### src/rtl/key_debounce_if.sv
`timescale 1ns/1ps
// Key pins in, debounced level and event pulses out.
interface key_debounce_if #(
  parameter int unsigned KEY_NUM = 2
);

  logic [KEY_NUM-1:0] key;          // raw pins, 0 = pressed
  logic [KEY_NUM-1:0] key_state;    // debounced level, 1 = pressed
  logic [KEY_NUM-1:0] key_press;    // one-cycle accepted press
  logic [KEY_NUM-1:0] key_release;  // one-cycle accepted release
  logic [KEY_NUM-1:0] key_long;     // one-cycle long-press event

  // Board side: drives the pins, consumes the events
  modport master (
    output key,
    input  key_state,
    input  key_press,
    input  key_release,
    input  key_long
  );

  // Debouncer side
  modport slave (
    input  key,
    output key_state,
    output key_press,
    output key_release,
    output key_long
  );

endinterface

### src/rtl/key_debounce.sv
`timescale 1ns/1ps
// Multi-channel key reader: per-key 2-flop synchroniser and debounce FSM
// producing a stable level plus press / release / long-press pulses.
module key_debounce #(
  parameter int unsigned KEY_NUM       = 2,
  parameter int unsigned CLK_FREQ      = 27_000_000,
  parameter int unsigned DEBOUNCE_MS   = 20,
  parameter int unsigned LONG_PRESS_MS = 1000
) (
  input  logic         clk,
  input  logic         rst,
  key_debounce_if.slave kif
);

  localparam int unsigned DB_CNT   = (CLK_FREQ / 1000) * DEBOUNCE_MS;
  localparam int unsigned LONG_CNT = (CLK_FREQ / 1000) * LONG_PRESS_MS;
  localparam int unsigned DB_W     = $clog2(DB_CNT);
  localparam int unsigned LONG_W   = $clog2(LONG_CNT);

  typedef enum logic [2:0] {
    IDLE       = 3'd0,
    PRESS_FILT = 3'd1,
    PRESSED    = 3'd2,
    HELD       = 3'd3,
    REL_FILT   = 3'd4
  } state_e;

  for (genvar g = 0; g < int'(KEY_NUM); g++) begin : g_ch

    logic              sync1_q;
    logic              sync2_q;
    state_e            fsm_q;
    state_e            fsm_d;
    logic [DB_W-1:0]   db_cnt_q;
    logic [DB_W-1:0]   db_cnt_d;
    logic [LONG_W-1:0] long_cnt_q;
    logic [LONG_W-1:0] long_cnt_d;
    logic              long_done_q;
    logic              long_done_d;
    logic              key_state_q;
    logic              key_state_d;
    logic              key_press_q;
    logic              key_press_d;
    logic              key_release_q;
    logic              key_release_d;
    logic              key_long_q;
    logic              key_long_d;
    logic              key_low;
    logic              db_done;
    logic              long_hit;

    // Two-flop synchroniser; idles released (high) out of reset
    always_ff @(posedge clk or posedge rst) begin
      if (rst) begin
        sync1_q <= 1'b1;
        sync2_q <= 1'b1;
      end else begin
        sync1_q <= kif.key[g];
        sync2_q <= sync1_q;
      end
    end

    assign key_low  = ~sync2_q;
    assign db_done  = (db_cnt_q == DB_W'(DB_CNT - 1));
    assign long_hit = (long_cnt_q == LONG_W'(LONG_CNT - 1));

    // FSM state, counters and long-press flag
    always_ff @(posedge clk or posedge rst) begin
      if (rst) begin
        fsm_q       <= IDLE;
        db_cnt_q    <= '0;
        long_cnt_q  <= '0;
        long_done_q <= 1'b0;
      end else begin
        fsm_q       <= fsm_d;
        db_cnt_q    <= db_cnt_d;
        long_cnt_q  <= long_cnt_d;
        long_done_q <= long_done_d;
      end
    end

    // Next-state decision from the synchronised level and counter terminals
    always_comb begin
      fsm_d = fsm_q;
      unique case (fsm_q)
        IDLE: begin
          if (key_low) fsm_d = PRESS_FILT;
        end
        PRESS_FILT: begin
          if (!key_low)     fsm_d = IDLE;
          else if (db_done) fsm_d = PRESSED;
        end
        PRESSED: begin
          if (!key_low)      fsm_d = REL_FILT;
          else if (long_hit) fsm_d = HELD;
        end
        HELD: begin
          if (!key_low) fsm_d = REL_FILT;
        end
        REL_FILT: begin
          // A low during release filtering is bounce: resume where we were
          if (key_low)      fsm_d = long_done_q ? HELD : PRESSED;
          else if (db_done) fsm_d = IDLE;
        end
        default: fsm_d = IDLE;
      endcase
    end

    // Counter updates and event pulses; long_cnt is frozen outside PRESSED
    always_comb begin
      db_cnt_d      = db_cnt_q;
      long_cnt_d    = long_cnt_q;
      long_done_d   = long_done_q;
      key_press_d   = 1'b0;
      key_release_d = 1'b0;
      key_long_d    = 1'b0;
      unique case (fsm_q)
        IDLE: begin
          db_cnt_d = '0;
        end
        PRESS_FILT: begin
          if (!key_low) begin
            db_cnt_d = '0;
          end else if (db_done) begin
            db_cnt_d    = '0;
            long_cnt_d  = '0;
            key_press_d = 1'b1;
          end else begin
            db_cnt_d = db_cnt_q + DB_W'(1);
          end
        end
        PRESSED: begin
          if (!key_low) begin
            db_cnt_d = '0;
          end else if (long_hit) begin
            long_done_d = 1'b1;
            key_long_d  = 1'b1;
          end else begin
            long_cnt_d = long_cnt_q + LONG_W'(1);
          end
        end
        HELD: begin
          long_done_d = 1'b1;
          if (!key_low) db_cnt_d = '0;
        end
        REL_FILT: begin
          if (key_low) begin
            db_cnt_d = '0;
          end else if (db_done) begin
            db_cnt_d      = '0;
            long_done_d   = 1'b0;
            key_release_d = 1'b1;
          end else begin
            db_cnt_d = db_cnt_q + DB_W'(1);
          end
        end
        default: begin
          db_cnt_d    = '0;
          long_cnt_d  = '0;
          long_done_d = 1'b0;
        end
      endcase
      key_state_d = (fsm_d inside {PRESSED, HELD, REL_FILT});
    end

    // Registered outputs so nothing combinational reaches the pins
    always_ff @(posedge clk or posedge rst) begin
      if (rst) begin
        key_state_q   <= 1'b0;
        key_press_q   <= 1'b0;
        key_release_q <= 1'b0;
        key_long_q    <= 1'b0;
      end else begin
        key_state_q   <= key_state_d;
        key_press_q   <= key_press_d;
        key_release_q <= key_release_d;
        key_long_q    <= key_long_d;
      end
    end

    assign kif.key_state[g]   = key_state_q;
    assign kif.key_press[g]   = key_press_q;
    assign kif.key_release[g] = key_release_q;
    assign kif.key_long[g]    = key_long_q;

  end : g_ch

endmodule
### src/flat_wrapper.sv
// flat-port wrapper written by rule: the top's interface ports become plain ports
module key_debounce_flat 
#(
  parameter int unsigned KEY_NUM       = 2,
  parameter int unsigned CLK_FREQ      = 27_000_000,
  parameter int unsigned DEBOUNCE_MS   = 20,
  parameter int unsigned LONG_PRESS_MS = 1000
)
  (clk, rst, kif_key, kif_key_state, kif_key_press, kif_key_release, kif_key_long);
  key_debounce_if #(.KEY_NUM(KEY_NUM)) kif_i ();
  input  logic clk;
  input  logic rst;
  input wire logic [$bits(kif_i.key)-1:0] kif_key;
  output wire logic [$bits(kif_i.key_state)-1:0] kif_key_state;
  output wire logic [$bits(kif_i.key_press)-1:0] kif_key_press;
  output wire logic [$bits(kif_i.key_release)-1:0] kif_key_release;
  output wire logic [$bits(kif_i.key_long)-1:0] kif_key_long;
  assign kif_i.key = kif_key;
  assign kif_key_state = kif_i.key_state;
  assign kif_key_press = kif_i.key_press;
  assign kif_key_release = kif_i.key_release;
  assign kif_key_long = kif_i.key_long;
  key_debounce #(.KEY_NUM(KEY_NUM), .CLK_FREQ(CLK_FREQ), .DEBOUNCE_MS(DEBOUNCE_MS), .LONG_PRESS_MS(LONG_PRESS_MS)) u_core (.clk(clk), .rst(rst), .kif(kif_i));
endmodule
### config.mk
export PLATFORM = asap7
export DESIGN_NAME = key_debounce_flat
export DESIGN_NICKNAME = d
export VERILOG_FILES = /design/src/rtl/key_debounce_if.sv /design/src/rtl/key_debounce.sv /design/src/flat_wrapper.sv
export SDC_FILE = /design/constraint.sdc
export NUM_CORES = 1
export LEC_CHECK = 0
export BUFFER_PORTS_ARGS = -buffer_cell BUFx2_ASAP7_75t_R
export CAP_MARGIN = 20
export CORE_UTILIZATION = 45
export CORNER = BC
export CTS_BUF_LIST = BUFx16f_ASAP7_75t_R
export DETAILED_ROUTE_END_ITERATION = 8
export PLACE_DENSITY_LB_ADDON = 0.12
export RECOVER_POWER = 50
export SLEW_MARGIN = 25
export SYNTH_ARGS = -nofsm -noshare
export SYNTH_HDL_FRONTEND = slang
export SYNTH_SLANG_ARGS = --single-unit
### constraint.sdc
# times in ps, capacitances in fF
create_clock -name clk -period 250 [get_ports clk]
set_input_delay 0 -clock clk [delete_from_list [all_inputs] [get_ports clk]]
set_output_delay 0 -clock clk [all_outputs]
set_load 1 [all_outputs]
== After elaboration in Yosys (flattened, before gate mapping) ==
Cells that the tools add are included.

* Register bits after elaboration: 110
* Input port bits: 4
* Output and inout bits: 8

* Add/sub/neg operators: 4
* Eq/ne operators: 34
* Muxes and demuxes: 66
* Bitwise gates (word level): 4
* Reduce and logical (&&, ||, !) cells: 14

{| class="wikitable"
|+ Operator list
! kind !! count
|-
| $mux 25 || 8
|-
| $mux 20 || 8
|-
| $pmux 25 s3 || 2
|-
| $pmux 20 s3 || 2
|-
| $add 25x1->25 const B || 2
|-
| $eq 25x25->1 const B || 2
|-
| $mux 3 || 16
|-
| $add 20x1->20 const B || 2
|-
| $eq 20x20->1 const B || 2
|-
| $pmux 3 s5 || 2
|-
| $mux 1 || 26
|-
| $eq 3x2->1 const B || 8
|-
| $ne 2x1->1 const B || 10
|-
| $reduce_and 5->1 || 4
|-
| $eq 3x3->1 const B || 4
|-
| $ne 2x2->1 const B || 6
|-
| $pmux 1 s4 || 2
|-
| $reduce_or 2->1 || 4
|-
| $eq 3x1->1 const B || 2
|-
| $logic_not 3->1 || 2
|-
| $reduce_bool 3->1 || 2
|-
| $reduce_or 3->1 || 2
|-
| $not 1->1 || 4
|}

== Logic depth before layout (Yosys ltp) ==
Gate-level depths: netlist of run 1.

* Depth in word-level cells: 6
* Depth in mapped cells: 9

== Least setup slack after synthesis of run 1 ==
Ideal clock, no wire load.

* Kind: register to register
* Start point: register u_core.g_ch[1].db_cnt_q[6]
* End point: register u_core.g_ch[1].long_cnt_q[3]
* Library setup time: 14.6 ps
* Arrival: 255.6 ps
* Required time: 235.4 ps
* Slack: -20.3 ps
* Cell stages (with the launch flop): 9
* Buffers on the path: 1
* Clock period less this slack: 270.3 ps
* Cell sequence: DFFASRHQNx1 OR4x1 OR4x1 OR4x1 OA211x2 BUFx6f OR5x1 XOR2x2 AND2x2

* Longest elaborated chain between the ends: 3

{| class="wikitable"
|+ RTL lines
! element !! RTL line !! source
|-
| start, declared || key_debounce.sv:34 || <nowiki>logic [DB_W-1:0] db_cnt_q;</nowiki>
|-
| start signal, assigned || key_debounce.sv:76 || <nowiki>db_cnt_q <= db_cnt_d;</nowiki>
|-
| $eq 20x20->1 || key_debounce.sv:64 || <nowiki>assign db_done = (db_cnt_q == DB_W'(DB_CNT - 1));</nowiki>
|-
| $ne 2x1->1 (no source line) || n/a ||
|-
| $reduce_and 5->1 (no source line) || n/a ||
|-
| end signal, assigned || key_debounce.sv:77 || <nowiki>long_cnt_q <= long_cnt_d;</nowiki>
|-
| end, declared || key_debounce.sv:36 || <nowiki>logic [LONG_W-1:0] long_cnt_q;</nowiki>
|}

Every way passes these cells.
A chain may end at the register's enable or synchronous reset.

== Final worst setup path of run 1 ==
* Start point: register u_core.g_ch[1].db_cnt_q[11]
* End point: register u_core.g_ch[1].long_cnt_q[3]

The elaborated chain is that of the path after synthesis.

==> results of run 1 <==
==> stage by stage <==
stage / total power, µW / hold slack, ps / cell area, µm² / cells
finish: 1070 / 3.73 / 107 / 911
global route: 1100 / 5.33 / 107 / 911
CTS: 1080 / 4.45 / 107 / 902
detailed placement: 459 / 1.33 / 102 / 876
global placement: 458 / 1.29 / 102 / 876
floorplan: 440 / -9.97 / 90.7 / 681
==> flip-flops by register name, summed over array words and instances, names as in the netlist <==
register	flops
u_core.g_ch.key_release_q	2
u_core.g_ch.key_press_q	2
u_core.g_ch.db_cnt_q	40
u_core.g_ch.long_done_q	2
u_core.g_ch.key_state_q	2
u_core.g_ch.long_cnt_q	50
u_core.g_ch.sync1_q	2
u_core.g_ch.sync2_q	2
u_core.g_ch.key_long_q	2
u_core.g_ch.fsm_q	6
==> worst max-delay path: stages, from the launching register on <==
cell and delay [ps]:
DFFASRHQNx1 43, OR4x1 28, OR4x1 23, OR4x1 32
OA211x2 32, OR5x1 37, XOR2x2 27, AND2x2 14
==> power breakdown <==
group / total, µW / switching (µW) / internal (µW)
combinational: 78.8 / 53.6 / 25.1
sequential: 374 / 2.58 / 371
clock: 617 / 272 / 344
total: 1070 / 329 / 741
==> what timing repair did <==
| action | in CTS | in global routing |
|---|---|---|
| cloned | 0 | 1 |
| hold buffers | 9 | 0 |
| setup endpoints to repair | 5 | 26 |
| setup buffers | 1 | 8 |
| gates resized for setup | 0 | 4 |
| endpoints found under the hold margin | 30 | 0 |
| pin swaps | 10 | 13 |
==> final cells by class <==
type	instances	area [µm²]	share of cell area, %
clock buffers	9	2.89	2.69
clock inverters	7	0.802	0.746
inverters	49	2.14	1.99
multi-input cells	381	39.3	36.6
flip-flops and latches	110	41.7	38.8
well taps	100	2.92	2.71
tie cells	110	4.81	4.48
repair buffers	145	12.9	12.0
==> logic make-up (layout without fill, tap and decap cells) <==
| family | count (synthesis) | after routing | synth area share, % |
|---|---|---|---|
| flops | 110 | 110 | 48.6 |
| compound gates | 106 | 106 | 14.1 |
| simple gates | 250 | 251 | 27.2 |
| buf+inv | 81 | 210 | 5.56 |
| xor+xnor | 24 | 24 | 4.49 |
| other cells | 1 | 110 | 0.0510 |
==> cell usage in the layout, fill, tap and decap left out, types with 2 or more instances in the layout <==
master and count:
OR4x1 30, BUFx2 27, BUFx6f 10, TIEHIx1 110
NOR3x1 2, INVx1 50, AO22x1 2, BUFx16f 9
AO21x1 18, BUFx3 108, OAI21x1 45, AND2x2 37
OR3x1 39, OA21x2 6, XNOR2x2 5, NOR2x1 13
NAND2x1 30, DFFASRHQNx1 110, AND3x1 42, OR3x2 2
AND4x1 13, OR2x2 22, OR5x1 15, AOI21x1 7
AOI211x1 2, OA211x2 20, AND3x2 3, INVx5 3
XOR2x2 19
==> per-layer routing <==
metal	vias up	track usage, %	wire [µm]
M5	0	1.72	22
M1	2356	-	-
M6	0	0	0
M4	20	1.27	77
M3	210	16.5	806
M2	3429	18.7	638
M7	-	0	0
==> path summary, 6_finish.rpt <==
check,start,to,slack (ps),cells past startpoint
max in group asynchronous,rst,u_core.g_ch[0].key_release_q$_DFF_PP0_,102,4
min,kif_key[1],u_core.g_ch[1].sync1_q$_DFF_PP1_,4,5
max,u_core.g_ch[1].db_cnt_q[11]$_DFFE_PP0P_,u_core.g_ch[1].long_cnt_q[3]$_DFFE_PP0P_,-2,7
max reg2reg,u_core.g_ch[1].db_cnt_q[11]$_DFFE_PP0P_,u_core.g_ch[1].long_cnt_q[3]$_DFFE_PP0P_,-2,7
min in group asynchronous,rst,u_core.g_ch[0].db_cnt_q[6]$_DFFE_PP0P_,41,3
min reg2reg,u_core.g_ch[0].sync1_q$_DFF_PP1_,u_core.g_ch[0].sync2_q$_DFF_PP1_,34,1
==> reports/results.tsv, run 1 <==
stage	metric	value	unit
detailed_routing	post-DR wirelength/cell	1.69	µm
sta	min Tclk post-route	252	ps
cells_and_area	# fillers	1007	
sta	max_slew headroom	18.0	%
cts	Clock transition at path regs	18	ps
outcome	failing checks	negative setup slack	
setup_path	crit path max fanout	8	
cells_and_area	area grow syn2layout	25.4	%
sta	Clock Skews	5.56	ps
floorplan	die height	15.8	µm
floorplan	Site Rows	50	
cts	CTS Buffer Depth	2	
synthesis	Mapped Area	85.7	µm²
cts	clk sinks	110	
sta	Final Max Tran Viols	0	
placed_design	hpwl dp	1.14	mm
synthesis	synth warn	1	
sta	setup_tns	-4.99	ps
synthesis	sequential-to-total area share from yosys stat	48.6	%
cells_and_area	Antenna Cells	0	
cts	number of buffers created by CTS	9	
setup_path	crit start category	flip-flop	
power	PD cells	9950	nW/µm²
floorplan	Core Area	186	µm²
outcome	status	complete, but fails checks	
detailed_routing	number of remaining DRC errors	0	
global_routing	number of global-route vias before repair	5721	
min_path	Hold/Removal Path Class	in -> reg	
cts	# H-tree levels	3	
floorplan	die area	250	µm²
synthesis	unique cell type count in the Yosys netlist	34	
detailed_routing	DRT iter0 DRCs	168	
synthesis	top cells by count, synth	110 x DFFASRHQNx1, 49 x INVx1, 45 x OAI21x1, 42 x AND3x1, 41 x OR3x1	
power	Leak Pwr	0.0616	µW
cells_and_area	final net count	810	
sta	final hold viol count	0	
cts	CTS Root Cell	BUFx16f	
power	Max VDD drop	4640	µV
setup_path	Setup CP Type	reg -> reg	
synthesis	area leader, netlist	DFFASRHQNx1	
placed_design	pre-CTS setup slack	-2.53	ps
sta	Worst Tran Pin Value	262	ps
cells_and_area	layout cell share with drive strength beyond 1	34.3	%
synthesis	post-synth top area share	48.6	%
sta	Final setup viols	3	
synthesis	cells after synthesis	572	
setup_path	Critical Path RT	273	ps
placed_design	Final GP Congestion	0.547	
synthesis	Avg Inst Size Synth	0.150	µm²
floorplan	I/O pin total	12	
detailed_routing	post-route ant nets	0	
sta	setup ws final	-2.16	ps
global_routing	GRT Resource Usage Total	7.84	%
run	Max-Cap Viols	0	
sta	RSZ-0062 raised after global routing	true	
synthesis	Seq cells post-synth	110	
cts	TritonCTS clock tree	done	
synthesis	dominant synthesized flop cell	DFFASRHQNx1	
synthesis	ranking of synthesized cells by area	DFFASRHQNx1 49%, OAI21x1 6.1%, AND3x1 4.3%, OR3x1 4.2%, AND2x2 3.8%	
floorplan	Chip Width	15.8	µm
detailed_routing	routed vias/inst	6.60	
setup_path	Crit. End Element	flip-flop	
detailed_routing	via count	6015	
global_routing	first-pass GRT wire length	2.62	mm
setup_path	arrival time at the worst endpoint	275	ps
cts	Clk Latency, worst-skew pair	41	ps
detailed_routing	final WL	1.54	mm
cells_and_area	post-layout util	57.8	%
sta	fin crit share	101	%
sta	Max Freq	3.97	GHz
synthesis	ys async rst share	100	%
detailed_routing	DRT Pass-1 Iters	4	
floorplan	Starting Density	46.1	%
global_routing	GR Overflow Total	0	
global_routing	pin count of the biggest net entering global routing	40	
placed_design	PortBufs	11	
synthesis	most common cell in the netlist	DFFASRHQNx1	
Power figures use the tool's default switching activity.
==> run 2: changes to the inputs <==
- PLACE_DENSITY_LB_ADDON: 0.12 -> default
- REMOVE_ABC_BUFFERS: default -> 1
==> run 2 against run 1 <==
Net effect:
- register-to-register slack lost 5 ps
- critical path depth grew 1
- non-clock buffer count grew 10
- sequential power is essentially flat
- largest power group unchanged
- the run still ends with negative setup slack unresolved
- clock power shrank 3%
- clock skew shrank 1.3 ps
- highest routed layer unchanged
- final area grew 0.69%
- via count grew 0.80%
- setup slack lost 4.7 ps
- die area is the same
==> reports/results.tsv, run 2 (synthesis gave the netlist of run 1 again) <==
stage	metric	value	unit	change
cells_and_area	top flop regs	u_core.g_ch.long_cnt_q (50), u_core.g_ch.db_cnt_q (40), u_core.g_ch.fsm_q (6)		
cells_and_area	commonest non-fill, non-tap cell in the layout	BUFx3		
floorplan	Site Rows	50		unchanged
sta	setup_tns	-28.8	ps	-23.8 ps
setup_path	crit path max fanout	7		-1
placed_design	Post-DP Area	103	µm²	+0.33%
floorplan	I/O pin total	12		unchanged
sta	Final Max Tran Viols	0		unchanged
sta	setup ws final	-6.81	ps	-4.65 ps
cts	# H-tree levels	3		unchanged
detailed_routing	M4 wire len	83	µm	+7.8%
sta	final hold viol count	0		unchanged
setup_path	crit start category	flip-flop		
cells_and_area	register area	41.7	µm²	unchanged
detailed_routing	DRT Pass-1 Iters	4		unchanged
cells_and_area	area grow syn2layout	26.2	%	
floorplan	Chip Width	15.8	µm	unchanged
setup_path	Critical Path RT	273	ps	about the same
cells_and_area	final net count	820		+1.2%
cells_and_area	footprint of the multi-input gates	39.4	µm²	+0.22%
setup_path	Crit. End Element	flip-flop		
cells_and_area	Antenna Cells	0		unchanged
placed_design	pre-CTS setup slack	-8.34	ps	-5.81 ps
detailed_routing	number of remaining DRC errors	0		unchanged
detailed_routing	DR WL M3	797	µm	-1.1%
outcome	failing checks	negative setup slack		
cells_and_area	final instance area	108	µm²	+0.69%
cts	CTS Buffer Depth	2		unchanged
cells_and_area	post-layout util	58.2	%	+0.40 points
global_routing	number of global-route vias before repair	5704		-0.30%
outcome	status	complete, but fails checks		
cells_and_area	layout cell share with drive strength beyond 1	35.6	%	+1.3 points
detailed_routing	via count	6063		+0.80%
sta	fin crit share	103	%	+1.9 points
sta	hold slack	6.60	ps	+2.86 ps
cts	number of buffers created by CTS	9		unchanged
placed_design	hpwl dp	1.12	mm	-2.4%
cts	Clock transition at path regs	13	ps	-4 ps
min_path	Hold/Removal Path Class	in -> reg		
cells_and_area	leading cell types in the layout, fill and taps excluded	120 x BUFx3, 110 x DFFASRHQNx1, 110 x TIEHIx1		
power	Max VDD drop	4790	µV	+3.2%
sta	RSZ-0062 raised after global routing	true		
sta	Worst Tran Pin Value	255	ps	-7.17 ps
detailed_routing	final WL	1.53	mm	-1.0%
global_routing	first-pass GRT wire length	2.56	mm	-2.3%
sta	min Tclk post-route	257	ps	+4.65 ps
power	PD cells	9730	nW/µm²	-2.3%
detailed_routing	DRT iter0 DRCs	97		-42%
global_routing	pin count of the biggest net entering global routing	39		-2.5%
setup_path	arrival time at the worst endpoint	280	ps	+5 ps
placed_design	PortBufs	11		unchanged
detailed_routing	post-route ant nets	0		unchanged
floorplan	die height	15.8	µm	unchanged
sta	Final setup viols	9		+6
cells_and_area	largest register by flop count	u_core.g_ch.long_cnt_q		
global_routing	GR Overflow Total	0		unchanged
cts	CTS Root Cell	BUFx16f		
cells_and_area	# fillers	983		-2.4%
sta	max_slew headroom	20.3	%	+2.2 points
cts	Clk Latency, worst-skew pair	39	ps	about the same
detailed_routing	post-DR wirelength/cell	1.66	µm	-2.1%
cts	TritonCTS clock tree	done		
setup_path	Setup CP Type	reg -> reg		
run	Max-Cap Viols	0		unchanged
global_routing	GRT Resource Usage Total	7.71	%	-0.14 points
sta	Clock Skews	4.31	ps	-1.25 ps
power	Leak Pwr	0.0632	µW	+2.6%
floorplan	Core Area	186	µm²	unchanged
detailed_routing	routed vias/inst	6.58		-0.30%
cells_and_area	max reg flops	50		unchanged
cts	clk sinks	110		unchanged
placed_design	Final GP Congestion	0.569		+3.9%
floorplan	die area	250	µm²	unchanged
floorplan	Starting Density	46.1	%	unchanged
detailed_routing	wire length on M2	624	µm	-2.2%
sta	Max Freq	3.89	GHz	-1.8%
run 2: final cells by class:
class	count	area share (%)
well taps	100	2.69
multi-input cells	381	36.4
flip-flops and latches	110	38.5
tie cells	110	4.45
clock inverters	7	0.445
inverters	49	1.98
clock buffers	9	2.67
repair buffers	155	12.8
run 2: critical path, stage by stage, from the launching register on:
cell         delay (ps)
DFFASRHQNx1          43
OR4x1                28
OR4x1                23
OR4x1                31
OA211x2              32
BUFx3                17
OR3x1                27
XOR2x2               26
AND2x2               14
run 2: through the flow:
step | cells | total power, µW
2_1_floorplan | 649 | 436
3_3_place_gp | 880 | 458
3_5_place_dp | 880 | 458
4_1_cts | 911 | 1060
5_1_grt | 921 | 1080
6_report | 921 | 1050
run 2: where the power goes:
part / switching (µW) / total [µW] / internal (µW)
combinational: 54.4 / 80.8 / 26.3
clock: 259 / 598 / 339
sequential: 2.24 / 374 / 372
run 2: path summary, 6_finish.rpt:
path / end / cells past startpoint / slack (ps) / startpoint
max: u_core.g_ch[1].long_cnt_q[16]$_DFFE_PP0P_ / 8 / -7 / u_core.g_ch[1].db_cnt_q[10]$_DFFE_PP0P_
min: u_core.g_ch[1].sync1_q$_DFF_PP1_ / 5 / 7 / kif_key[1]
max reg2reg: u_core.g_ch[1].long_cnt_q[16]$_DFFE_PP0P_ / 8 / -7 / u_core.g_ch[1].db_cnt_q[10]$_DFFE_PP0P_
min reg2reg: u_core.g_ch[0].sync2_q$_DFF_PP1_ / 1 / 33 / u_core.g_ch[0].sync1_q$_DFF_PP1_
max in group asynchronous: u_core.g_ch[1].db_cnt_q[18]$_DFFE_PP0P_ / 4 / 94 / rst
min in group asynchronous: u_core.g_ch[0].db_cnt_q[7]$_DFFE_PP0P_ / 3 / 35 / rst
run 2: what timing repair did:
action | 4_1_cts | 5_1_grt
setup buffers | 6 | 10
resized for setup | 4 | 4
cloned | 0 | 1
hold buffers | 9 | 0
endpoints found under the hold margin | 32 | 0
pin swaps | 19 | 26
setup endpoints to repair | 20 | 33
run 2: layer usage:
layer,part of all wire [%],track usage (%),vias up
M2,41,17.9,3447
M1,-,-,2376
M4,5.4,1.75,20
M6,0,0,0
M3,52,16.2,220
M7,0,0,-
M5,1.4,1.69,0
==> run 3: changes to the inputs <==
- CTS_BUF_LIST: BUFx16f_ASAP7_75t_R -> BUFx8_ASAP7_75t_R
==> run 3 against run 2 <==
Net effect:
- the run still ends with negative setup slack unresolved
- worst hold slack worse by 4.8 ps
- combinational power is 2% higher
- utilization decreased by 0.54 points
- critical path type unchanged
==> reports/results.tsv, run 3 (synthesis gave the netlist of run 1 again) <==
stage	metric	value	unit	change
sta	Worst Tran Pin Value	251	ps	-3.98 ps
floorplan	I/O pin total	12		unchanged
placed_design	hpwl dp	1.12	mm	unchanged
setup_path	Setup CP Type	reg -> reg		
floorplan	Starting Density	46.1	%	unchanged
sta	hold slack	1.81	ps	-4.79 ps
min_path	hold_sp	kif_key[0]		
detailed_routing	via count	6053		-0.16%
sta	fin crit share	102	%	-0.58 points
outcome	status	complete, but fails checks		
setup_path	RR Startpoint	u_core.g_ch[1].db_cnt_q[10]$_DFFE_PP0P_		
cts	TritonCTS clock tree	done		
cts	Clock transition at path regs	16	ps	+2 ps
placed_design	Post-DP Area	103	µm²	unchanged
cts	CTS Root Cell	BUFx8		
power	Leak Pwr	0.0620	µW	-2.0%
setup_path	Critical Path RT	279	ps	+5 ps
placed_design	PortBufs	11		unchanged
detailed_routing	number of remaining DRC errors	0		unchanged
floorplan	Core Area	186	µm²	unchanged
sta	Final Max Tran Viols	0		unchanged
cells_and_area	top flop regs	u_core.g_ch.long_cnt_q (50), u_core.g_ch.db_cnt_q (40), u_core.g_ch.fsm_q (6)		
cells_and_area	commonest non-fill, non-tap cell in the layout	BUFx3		
setup_path	arrival time at the worst endpoint	284	ps	+4 ps
detailed_routing	DRT Pass-1 Iters	4		unchanged
setup_path	RR Endpoint	u_core.g_ch[1].long_cnt_q[16]$_DFFE_PP0P_		
sta	Final setup viols	8		-1
cells_and_area	final net count	820		unchanged
setup_path	worst-case reg-to-reg path depth	8		unchanged
global_routing	first-pass GRT wire length	2.54	mm	-0.78%
setup_path	crit start category	flip-flop		
setup_path	Crit. End Element	flip-flop		
min_path	hold path cells	5		unchanged
sta	setup ws final	-5.36	ps	+1.44 ps
run	Max-Cap Viols	0		unchanged
cells_and_area	post-layout util	57.7	%	-0.54 points
cells_and_area	max reg flops	50		unchanged
sta	RSZ-0062 raised after global routing	true		
cts	clk sinks	110		unchanged
sta	min Tclk post-route	255	ps	-1.44 ps
cts	number of buffers created by CTS	9		unchanged
outcome	failing checks	negative setup slack		
detailed_routing	final WL	1.51	mm	-1.1%
min_path	Hold/Removal Path Class	in -> reg		
global_routing	GR Overflow Total	0		unchanged
sta	Clock Skews	3.92	ps	-0.393 ps
floorplan	Chip Width	15.8	µm	unchanged
sta	setup_tns	-22.5	ps	+6.27 ps
setup_path	Worst path max stage delay	44	ps	about the same
power	final total power	873	µW	-17%
detailed_routing	routed vias/inst	6.57		-0.16%
cts	Clk Latency, worst-skew pair	44	ps	+4 ps
cells_and_area	area grow syn2layout	25.1	%	
detailed_routing	wire length on M2	621	µm	-0.48%
detailed_routing	DRT iter0 DRCs	91		-6.2%
detailed_routing	post-DR wirelength/cell	1.64	µm	-1.1%
power	Max VDD drop	3320	µV	-31%
detailed_routing	M4 wire len	92	µm	+11%
global_routing	pin count of the biggest net entering global routing	39		unchanged
sta	max_slew headroom	21.5	%	+1.2 points
setup_path	cell mode on critical path	OR4x1		
placed_design	Final GP Congestion	0.569		unchanged
cts	# H-tree levels	3		unchanged
setup_path	crit path max-delay cell type	DFFASRHQNx1		
min_path	Worst Hold End	u_core.g_ch[0].sync1_q$_DFF_PP1_		
floorplan	die height	15.8	µm	unchanged
sta	Max Freq	3.92	GHz	+0.57%
setup_path	cells along the critical path	OR4x1 -> OR4x1 -> OR4x1 -> OA211x2 -> BUFx3 -> OR3x1 -> XOR2x2 -> AND2x2		
setup_path	crit path max fanout	7		unchanged
cts	CTS Buffer Depth	2		unchanged
cells_and_area	largest register by flop count	u_core.g_ch.long_cnt_q		
global_routing	GRT Resource Usage Total	7.63	%	-0.076 points
cells_and_area	final instance area	107	µm²	-0.93%
detailed_routing	post-route ant nets	0		unchanged
cells_and_area	Antenna Cells	0		unchanged
floorplan	Site Rows	50		unchanged
power	PD cells	8140	nW/µm²	-16%
sta	final hold viol count	0		unchanged
cells_and_area	# fillers	993		+1.0%
floorplan	die area	250	µm²	unchanged
detailed_routing	DR WL M3	780	µm	-2.1%
cells_and_area	leading cell types in the layout, fill and taps excluded	117 x BUFx3, 110 x DFFASRHQNx1, 110 x TIEHIx1		
setup_path	R2R setup slack	-5	ps	about the same
global_routing	number of global-route vias before repair	5693		-0.19%
cells_and_area	layout cell share with drive strength beyond 1	35.6	%	unchanged
## run 3: cell count changes in the layout (fill, tap and decap cells not counted)
cell and change:
BUFx8 +10, BUFx16f -9, BUFx3 -3, BUFx6f +2
BUFx2 +1, INVx2 -1, OR2x2 -1, OR2x6 +1
## run 3: layout make-up
| class | instances | area [µm²] | share of cell area (%) |
|---|---|---|---|
| inverter | 49 | 2.14 | 2.00 |
| clock buffer | 10 | 1.75 | 1.63 |
| sequential | 110 | 41.7 | 38.9 |
| timing repair buffer | 155 | 14.0 | 13.0 |
| tie | 110 | 4.81 | 4.49 |
| clock inverter | 6 | 0.423 | 0.394 |
| tap | 100 | 2.92 | 2.72 |
| multi-input combinational | 381 | 39.5 | 36.9 |
## run 3: what timing repair did
action,CTS,global route
endpoints found under the setup margin,21,36
endpoints found under the hold margin,32,0
gates resized for setup,5,8
setup buffers,5,9
gates cloned,0,1
pin swaps,19,29
hold buffers,11,0
## run 3: power by group
part	internal (µW)	switching, µW
Combinational	27.7	54.6
Clock	192	227
Sequential	370	2.24
## run 3: per-layer routing
metal	GRT usage, %	share of wire, %	vias up
M5	1.29	1.1	0
M2	18.0	41	3450
M6	0	0	0
M7	0	0	-
M3	15.8	52	210
M4	2.13	6.1	17
M1	-	-	2376
## run 3: worst max path at each step
stage | from | end | slack, ps | cells past startpoint
detailed placement | u_core.g_ch[1].db_cnt_q[11]$_DFFE_PP0P_ | u_core.g_ch[1].long_cnt_q[3]$_DFFE_PP0P_ | -8 | 7
global placement | u_core.g_ch[1].db_cnt_q[11]$_DFFE_PP0P_ | u_core.g_ch[1].long_cnt_q[3]$_DFFE_PP0P_ | -7 | 7
global route | u_core.g_ch[1].db_cnt_q[10]$_DFFE_PP0P_ | u_core.g_ch[1].long_cnt_q[16]$_DFFE_PP0P_ | -12 | 8
floorplan | rst | u_core.g_ch[0].sync1_q$_DFF_PP1_ | -40 | 1
CTS | u_core.g_ch[1].db_cnt_q[10]$_DFFE_PP0P_ | u_core.g_ch[1].long_cnt_q[16]$_DFFE_PP0P_ | -6 | 8
finish | u_core.g_ch[1].db_cnt_q[10]$_DFFE_PP0P_ | u_core.g_ch[1].long_cnt_q[16]$_DFFE_PP0P_ | -5 | 8
## run 3: worst max-delay path: cells and delay by family, from the launching register on
family | cells | cell delay [ps]
and+or+nand+nor | 5 | 121
xor gates and xnor gates | 1 | 26
DFF | 1 | 44
AOI/OAI and AO/OA | 1 | 32
buffers and inverters | 1 | 17
## run 3: stage by stage
stage	setup slack, ps	instances
2_1_floorplan	-40.5	649
3_3_place_gp	-7.17	880
3_5_place_dp	-8.34	880
4_1_cts	-5.90	912
5_1_grt	-11.7	921
6_report	-5.36	921
